==> config.mk <==
export PLATFORM = asap7
export DESIGN_NAME = pipe_stage_buf
export DESIGN_NICKNAME = d
export VERILOG_FILES = /design/src/rtl/pipe_stage_buf.sv
export SDC_FILE = /design/constraint.sdc
export NUM_CORES = 1
export LEC_CHECK = 0
export BUFFER_PORTS_ARGS = -buffer_cell BUFx2_ASAP7_75t_R
export CAP_MARGIN = 15
export CORE_MARGIN = 1
export CORE_UTILIZATION = 30
export CORNER = BC
export CTS_CLUSTER_DIAMETER = 50
export DETAILED_ROUTE_END_ITERATION = 8
export HOLD_SLACK_MARGIN = 6.0
export PLACE_DENSITY = 0.49
export SYNTH_ARGS = -nofsm -noshare
export SYNTH_HDL_FRONTEND = slang
export SYNTH_SLANG_ARGS = --single-unit
==> constraint.sdc <==
# times in ps, capacitances in fF
create_clock -name clk -period 295 [get_ports clk]
set_input_delay 73.75 -clock clk [delete_from_list [all_inputs] [get_ports clk]]
set_output_delay 73.75 -clock clk [all_outputs]
set_load 1 [all_outputs]
==> src/rtl/pipe_stage_buf.sv <==
// Two-entry pipeline stage buffer (head + skid) carrying ctrl/data/tag bundles in order.
// Latency: 1 cycle from acceptance into an empty stage to out_valid; 1 entry/cycle sustained.
// Backpressure: in_ready is registered and drops only when both head and skid are full.
//
// Ports:
//   clk, rst          rising-edge clock, asynchronous active-low reset
//   in_valid/in_ready upstream handshake; in_ctrl/in_data/in_tag entry fields
//   flush             synchronous squash of all held entries (highest priority)
//   out_valid/out_ready downstream handshake; out_ctrl/out_data/out_tag head fields
//   occupancy         number of held entries (0..2)
//   flush_cnt         saturating count of flushes that discarded at least one entry
module pipe_stage_buf #(
   parameter int DATA_W = 16,
   parameter int NDATA  = 3,
   parameter int CTRL_W = 7,
   parameter int TAG_W  = 4
) (
   input  logic                    clk,
   input  logic                    rst,
   input  logic                    in_valid,
   output logic                    in_ready,
   input  logic [CTRL_W-1:0]       in_ctrl,
   input  logic [NDATA*DATA_W-1:0] in_data,
   input  logic [TAG_W-1:0]        in_tag,
   input  logic                    flush,
   output logic                    out_valid,
   input  logic                    out_ready,
   output logic [CTRL_W-1:0]       out_ctrl,
   output logic [NDATA*DATA_W-1:0] out_data,
   output logic [TAG_W-1:0]        out_tag,
   output logic [1:0]              occupancy,
   output logic [7:0]              flush_cnt
);

   localparam int DW = NDATA * DATA_W;

   // One buffered entry, stored at full parameter width.
   typedef struct packed {
      logic [CTRL_W-1:0] ctrl;
      logic [DW-1:0]     data;
      logic [TAG_W-1:0]  tag;
   } entry_t;

   // Encoding equals the occupancy of each state.
   typedef enum logic [1:0] {
      S_EMPTY = 2'd0,
      S_ONE   = 2'd1,
      S_TWO   = 2'd2
   } state_t;

   state_t     r_state;
   state_t     w_state_nxt;

   logic       r_in_ready;
   logic       r_out_valid;
   logic [1:0] r_occupancy;
   logic [7:0] r_flush_cnt;

   entry_t     r_head;
   entry_t     r_skid;
   entry_t     w_in_ent;

   logic       w_in_fire;
   logic       w_out_fire;
   logic       w_head_ld_in;
   logic       w_head_ld_skid;
   logic       w_skid_ld;
   logic       w_flush_cnt_inc;

   //------------------------------------------------------------------
   // Handshake qualification: flush blocks both transfers in its cycle.
   //------------------------------------------------------------------
   assign w_in_ent.ctrl = in_ctrl;
   assign w_in_ent.data = in_data;
   assign w_in_ent.tag  = in_tag;

   assign w_in_fire  = in_valid    & r_in_ready & ~flush;
   assign w_out_fire = r_out_valid & out_ready  & ~flush;

   // Only flushes that actually throw away an entry are counted; the
   // counter sticks at its maximum rather than wrapping.
   assign w_flush_cnt_inc = flush & (r_occupancy != 2'd0) & (r_flush_cnt != 8'hFF);

   //------------------------------------------------------------------
   // Next-state and register load selection.
   //------------------------------------------------------------------
   always_comb begin
      w_state_nxt    = r_state;
      w_head_ld_in   = 1'b0;
      w_head_ld_skid = 1'b0;
      w_skid_ld      = 1'b0;

      if (flush) begin
         w_state_nxt = S_EMPTY;
      end else begin
         case (r_state)
            S_EMPTY: begin
               if (w_in_fire) begin
                  w_head_ld_in = 1'b1;
                  w_state_nxt  = S_ONE;
               end
            end
            S_ONE: begin
               if (w_in_fire && w_out_fire) begin
                  // Head leaves and is replaced directly: skid stays unused.
                  w_head_ld_in = 1'b1;
                  w_state_nxt  = S_ONE;
               end else if (w_in_fire) begin
                  w_skid_ld   = 1'b1;
                  w_state_nxt = S_TWO;
               end else if (w_out_fire) begin
                  w_state_nxt = S_EMPTY;
               end
            end
            S_TWO: begin
               // in_ready is low here, so only a drain can happen.
               if (w_out_fire) begin
                  w_head_ld_skid = 1'b1;
                  w_state_nxt    = S_ONE;
               end
            end
            default: begin
               w_state_nxt = S_EMPTY;
            end
         endcase
      end
   end

   //------------------------------------------------------------------
   // State register with registered handshake/status outputs, all
   // derived from the next state so they line up with it exactly.
   //------------------------------------------------------------------
   always_ff @(posedge clk or negedge rst) begin
      if (!rst) begin
         r_state     <= S_EMPTY;
         r_in_ready  <= 1'b1;
         r_out_valid <= 1'b0;
         r_occupancy <= 2'd0;
         r_flush_cnt <= 8'd0;
      end else begin
         r_state     <= w_state_nxt;
         r_in_ready  <= (w_state_nxt != S_TWO);
         r_out_valid <= (w_state_nxt != S_EMPTY);
         r_occupancy <= w_state_nxt;
         if (w_flush_cnt_inc) begin
            r_flush_cnt <= r_flush_cnt + 8'd1;
         end
      end
   end

   //------------------------------------------------------------------
   // Entry storage. Flush does not clear the fields: out_data/out_tag
   // keep their last values while invalid, and out_ctrl is gated below.
   //------------------------------------------------------------------
   always_ff @(posedge clk or negedge rst) begin
      if (!rst) begin
         r_head <= '0;
         r_skid <= '0;
      end else begin
         if (w_head_ld_in) begin
            r_head <= w_in_ent;
         end else if (w_head_ld_skid) begin
            r_head <= r_skid;
         end
         if (w_skid_ld) begin
            r_skid <= w_in_ent;
         end
      end
   end

   //------------------------------------------------------------------
   // Outputs. Control bits are forced to a bubble when nothing is valid
   // so downstream never acts on stale regWrite/memWrite bits.
   //------------------------------------------------------------------
   assign in_ready  = r_in_ready;
   assign out_valid = r_out_valid;
   assign out_ctrl  = r_out_valid ? r_head.ctrl : '0;
   assign out_data  = r_head.data;
   assign out_tag   = r_head.tag;
   assign occupancy = r_occupancy;
   assign flush_cnt = r_flush_cnt;

endmodule

==> flow_summary_export.csv, run 1 <==
group,metric,value,unit
setup_path,critical_path_arrival,180,ps
floorplanning,die_w,19.5,um
setup_path,worst_r2r_path_depth,4,
yosys,syn-instance-count,643,
sta,worst_pin_slew,88.6,ps
cts,path_clk_slew,11,ps
power,p_per_area,20500,mW/mm^2
floorplanning,dieArea,380,sq um
cts,clk_path_buf_depth,2,
sta,maxSlewViolCount,0,
setup_path,cp-end-kind,"output pin",
sta,skew,3.93,ps
setup_path,cp.required,221,ps
sta,setup-tns-final,0,ps
drt,vias,6444,
yosys,ys_ff_latch,130,
drt,vias_per_cell,6.49,
sta,hold_ws,22.6,ps
power,p_total,2.27,mW
cts,clock_latency,63,ps
floorplanning,die_h,19.5,um
cts,clock_sinks,130,
setup_path,r2r_end,"out_data[7]",
grt,grt_overflow,0,
drt,antenna_left,0,
yosys,syn_avg_cell_area,0.143,sq um
grt,grt_pass1_wl,3180,um
min_path,timing.hold.worst.class,"input port to asynchronous set/reset pin",
sta,setup_viol,0,
layout,nNetsFinal,916,
yosys,syn-cell-area,91.7,sq um
drt,wire_per_inst,2.09,um
layout,antenna_cells,0,
power,vdd_drop_max,4.29,mV
floorplanning,ios,135,
sta,relSlewSlack,72.3,%
setup_path,critPathKind,"flip-flop to output pin",
floorplanning,core_area,301,sq um
flow_run,cap_violations,0,
placed_design,hpwlAfterDp,1410,um
yosys,yosysSeqAreaShare,53.7,%
cts,postCtsHoldBufs,0,
floorplanning,start_util,30.4,%
sta,clock.fmax,3.94,GHz
setup_path,start_kind,"flip-flop",
setup_path,path_max_fanout,10,
power,p_leak,44.3,nW
cts,cts_tree,"done",
grt,grt_max_degree,46,
sta,fin_crit_sh,85.9,%
drt,drtIter0Drc,330,
drt,routed_wl,2070,um
floorplanning,rows,64,
cts,post_cts_resized,0,
layout,syn2layout_area_growth,20.6,%
sta,post-route-min-period,254,ps
outcome,status,"completed",
yosys,ys_types,27,
setup_path,regToRegSetupSlack,72,ps
cts,h-tree-depth,4,
grt,grt_pass1_vias,5844,
placed_design,port_buffers,134,
placed_design,gp_congestion,0.526,
sta,finalHoldViolCount,0,
sta,grt_setup_unrepaired,"no",
drt,drt-pass1-iter-count,6,
cts,root_buffer,"BUFx4",
cts,cts_inserted_buffers,17,
yosys,yosys_warnings,1,
setup_path,reg2reg_from,"out_valid",
grt,globalRouteTotalUtil,6.68,%
cts,cts_setup_buffers,0,
drt,drc,0,
layout,drive_gt1_share,23.7,%
==> metal layers <==
layer | GRT usage [%] | routed length, um
M5 | 1.94 | 69
M3 | 12.3 | 936
M4 | 2.68 | 232
M6 | 0 | 0
M2 | 16.0 | 835
M7 | 0 | 0
==> critical path: stages (launching register included) <==
cell	delay (ps)
DFFASRHQNx1	74
INVx1	24
BUFx2	18
==> cell usage in the layout (no fill, tap or decap), types with 2 or more instances in the layout <==
cell type	n
BUFx6f	4
INVx2	3
TIEHIx1	130
OR5x1	3
AND2x2	5
BUFx10	16
INVx3	8
OA21x2	4
NAND2x1	2
BUFx2	134
OR3x1	5
AOI21x1	2
AO221x1	59
NOR2x1	70
AND3x1	59
BUFx8	2
INVx5	2
OR4x1	3
INVx1	130
BUFx3	16
DFFASRHQNx1	130
AO21x1	63
XNOR2x2	4
==> stage by stage <==
stage	utilization [%]	instance area (sq um)	cells	worst slack [ps]
after floorplan	-	97.4	772	86.0
after global placement	35.0	106	961	62.6
after detailed placement	35.0	106	961	61.6
final	36.7	111	993	41.5
after global routing	36.7	111	993	31.7
after CTS	36.7	111	993	39.2
==> where the power goes <==
group          internal (mW)  leakage [nW]  switching (mW)
logic                  0.296          25.2           0.276
clock network          0.377          4.27           0.295
registers              0.883          14.8           0.142
total                   1.56          44.3           0.713
==> cell type report <==
cell class              count  area [sq um]
tie cells                 130          5.69
clock buffers              20          3.79
repair buffers            153          11.7
multi-input cells         287          29.4
inverters                 133          5.86
flip-flops and latches    130          49.3
fillers                  1572           191
clock inverters            12          1.20
well taps                 128          3.73
==> Yosys cell counts <==
master | instances | area [sq um]
DFFASRHQNx1 | 130 | 49.3
INVx1 | 130 | 5.69
BUFx2 | 81 | 5.90
NOR2x1 | 70 | 6.12
AO21x1 | 63 | 5.51
AND3x1 | 59 | 5.16
AO221x1 | 59 | 8.60
AND2x2 | 5 | 0.437
BUFx3 | 5 | 0.437
OR3x1 | 5 | 0.437
BUFx4f | 4 | 0.467
OA21x2 | 4 | 0.408
OR5x1 | 4 | 0.467
XNOR2x2 | 4 | 0.642
INVx2 | 3 | 0.175
OR4x1 | 3 | 0.306
AND4x1 | 2 | 0.204
AOI21x1 | 2 | 0.233
NAND2x1 | 2 | 0.175
AO32x1 | 1 | 0.117
BUFx12f | 1 | 0.262
BUFx6f | 1 | 0.146
NAND2x2 | 1 | 0.146
NOR3x1 | 1 | 0.160
OAI21x1 | 1 | 0.117
OR2x2 | 1 | 0.0875
TIEHIx1 | 1 | 0.0437
==> cells by family after synthesis <==
kind of cell / synth area share (%)
simple gates: 14.9
xor+xnor: 0.699
buf+inv: 14.3
other cells: 0.0477
compound gates: 16.3
flops: 53.7
==> how the worst max path moves through the flow <==
| stage | from | endpoint | slack, ps | cells after the start |
|---|---|---|---|---|
| floorplan | out_ready | out_data[12] | 86 | 7 |
| global placement | flush | r_skid[13] | 63 | 6 |
| detailed placement | flush | r_skid[13] | 62 | 6 |
| CTS | out_valid | out_valid | 39 | 2 |
| global route | out_valid | out_valid | 32 | 2 |
| finish | out_valid | out_valid | 41 | 2 |
==> state kept, by name, indices dropped and copies added, names as in the netlist <==
signal     count
flush_cnt      8
out_tag        4
out_data      48
out_valid      1
r_head         7
in_ready       1
occupancy      2
r_skid        59
No activity file was read; power rests on OpenSTA's default activity.
==> inputs of run 2 (changes only) <==
--- a/config.mk
+++ b/config.mk
@@ -10,8 +10,8 @@
 export CORE_MARGIN = 1
 export CORE_UTILIZATION = 30
 export CORNER = BC
-export CTS_CLUSTER_DIAMETER = 50
 export DETAILED_ROUTE_END_ITERATION = 8
+export GPL_TIMING_DRIVEN = 0
 export HOLD_SLACK_MARGIN = 6.0
 export PLACE_DENSITY = 0.49
 export SYNTH_ARGS = -nofsm -noshare
==> run 2 against run 1 <==
  * Final cell count grew 7.6%
  * Highest routed layer unchanged
  * Total power rose by 4.2%
  * Via count increased by 1.3%
  * Critical path type unchanged
  * Non-clock buffer count grew 75
  * First-iteration DRC count fell by 20%
  * Largest power group unchanged
  * Clock skew is 0.12 ps higher
  * Final area grew 5.4%
  * Register-to-register slack gained 10 ps
  * Die area unchanged
  * Sequential share of layout area down 2.3 points
  * Setup slack improved by 20 ps
  * Critical endpoint is now occupancy[1]
  * Fmax up 8.5%
==> flow_summary_export.csv, run 2 (synthesized netlist as in run 1, its figures left out) <==
group,metric,value,unit
setup_path,crit_chain,"INVx1 > BUFx2",
power,p_per_area,20300,mW/mm^2
drt,routed_wl,2110,um
cts,root_buffer,"BUFx4",
drt,drtIter0Drc,263,
layout,fillers,1612,
cts,postCtsHoldBufs,0,
floorplanning,ios,135,
cts,cts_setup_buffers,0,
drt,wl_m3,963,um
cts,h-tree-depth,4,
floorplanning,die_h,19.5,um
drt,wl_m2,932,um
sta,fin_crit_sh,79.2,%
min_path,timing.hold.worst.class,"input port to asynchronous set/reset pin",
layout,layout_commonest_cell,"BUFx2",
layout,drive_gt1_share,29.6,%
setup_path,cp-end-kind,"output pin",
grt,globalRouteTotalUtil,6.82,%
drt,dr_wl_m4,137,um
layout,top_register,"r_skid",
drt,vias_per_cell,6.11,
sta,relSlewSlack,59.6,%
drt,antenna_left,0,
setup_path,start_kind,"flip-flop",
setup_path,crit_slowest_cell,"DFFASRHQNx1",
cts,cts_inserted_buffers,17,
setup_path,crit_start,"occupancy[1]",
floorplanning,die_w,19.5,um
sta,finalHoldViolCount,0,
grt,grt_max_degree,55,
power,vdd_drop_max,4.68,mV
cts,clock_latency,62,ps
floorplanning,rows,64,
sta,hold_ws,21.9,ps
floorplanning,core_area,301,sq um
setup_path,reg2reg_from,"occupancy[1]",
placed_design,hpwlAfterDp,1480,um
sta,setup_viol,0,
setup_path,path_max_fanout,7,
placed_design,gp_congestion,0.512,
sta,maxSlewViolCount,0,
layout,mostFrequentLayoutCells,"BUFx2 (216), INVx1 (130), DFFASRHQNx1 (130), TIEHIx1 (130), NOR2x1 (70)",
cts,path_clk_slew,13,ps
cts,cts_tree,"done",
placed_design,port_buffers,134,
grt,grt_pass1_wl,3250,um
floorplanning,start_util,30.4,%
grt,grt_pass1_vias,6076,
outcome,status,"completed",
layout,multi_input_comb_area,29.3,sq um
drt,drt-pass1-iter-count,4,
floorplanning,dieArea,380,sq um
sta,worst_pin_slew,129,ps
setup_path,regToRegSetupSlack,82,ps
cts,post_cts_resized,0,
sta,clock.fmax,4.28,GHz
layout,antenna_cells,0,
flow_run,cap_violations,0,
drt,vias,6530,
layout,nNetsFinal,991,
power,p_total,2.36,mW
setup_path,critPathKind,"flip-flop to output pin",
setup_path,critPathCapture,"occupancy[1]",
cts,clk_path_buf_depth,2,
sta,skew,4.06,ps
layout,syn2layout_area_growth,27.1,%
setup_path,r2r_end,"out_data[13]",
cts,clock_sinks,130,
setup_path,critical_path_arrival,160,ps
setup_path,cp.required,221,ps
setup_path,slowest_delay,56,ps
drt,wire_per_inst,1.98,um
layout,regArea,49.3,sq um
layout,largest_reg_flops,59,
power,p_leak,48.6,nW
grt,grt_overflow,0,
drt,drc,0,
sta,post-route-min-period,234,ps
setup_path,worst_r2r_path_depth,6,
sta,grt_setup_unrepaired,"no",
## run 2: cell count changes in the layout (fill, tap and decap cells not counted), sizes merged
cell	delta
BUF	+76
INV	-1
## run 2: metrics by stage
step / TNS [ps] / instance area, sq um / worst slack [ps] / util [%] / instances
2_1_floorplan: 0 / 97.4 / 86.0 / - / 772
3_3_place_gp: -25.8 / 111 / -25.8 / 36.8 / 1034
3_5_place_dp: 0 / 112 / 50.9 / 37.0 / 1036
4_1_cts: 0 / 117 / 59.8 / 38.7 / 1068
5_1_grt: 0 / 117 / 52.3 / 38.7 / 1068
6_report: 0 / 117 / 61.4 / 38.7 / 1068
## run 2: cell type report
class,count,share of cell area (%)
Sequential cell,130,42.3
Timing Repair Buffer,136,8.94
Tie cell,130,4.88
Clock buffer,21,3.36
Tap cell,128,3.20
Multi-Input combinational cell,287,25.2
Clock inverter,11,0.988
Buffer,92,6.19
Inverter,133,5.03
## run 2: worst max-delay path: cells and delay by family, from the launching register on
family | cells | cell delay, ps
flops | 1 | 56
buf+inv | 2 | 41
## run 2: how the worst min path moves through the flow
stage and endpoint:
2_1_floorplan flush_cnt[7], 3_3_place_gp flush_cnt[7], 3_5_place_dp flush_cnt[7], 4_1_cts occupancy[1], 5_1_grt occupancy[1], 6_report out_data[30]
## run 2: metal layers
layer  vias up  share of wire (%)  track usage (%)
M1        2489                  -                -
M2        3668                 44             16.5
M3         289                 46             12.6
M4          84                6.5             2.28
M5           0                3.8             2.20
M6           0                  0                0
M7           -                  0                0
## run 2: where the power goes
| group | switching, mW | total, mW | internal, mW |
|---|---|---|---|
| Sequential | 0.139 | 1.02 | 0.883 |
| Clock | 0.298 | 0.686 | 0.388 |
| Combinational | 0.296 | 0.655 | 0.359 |
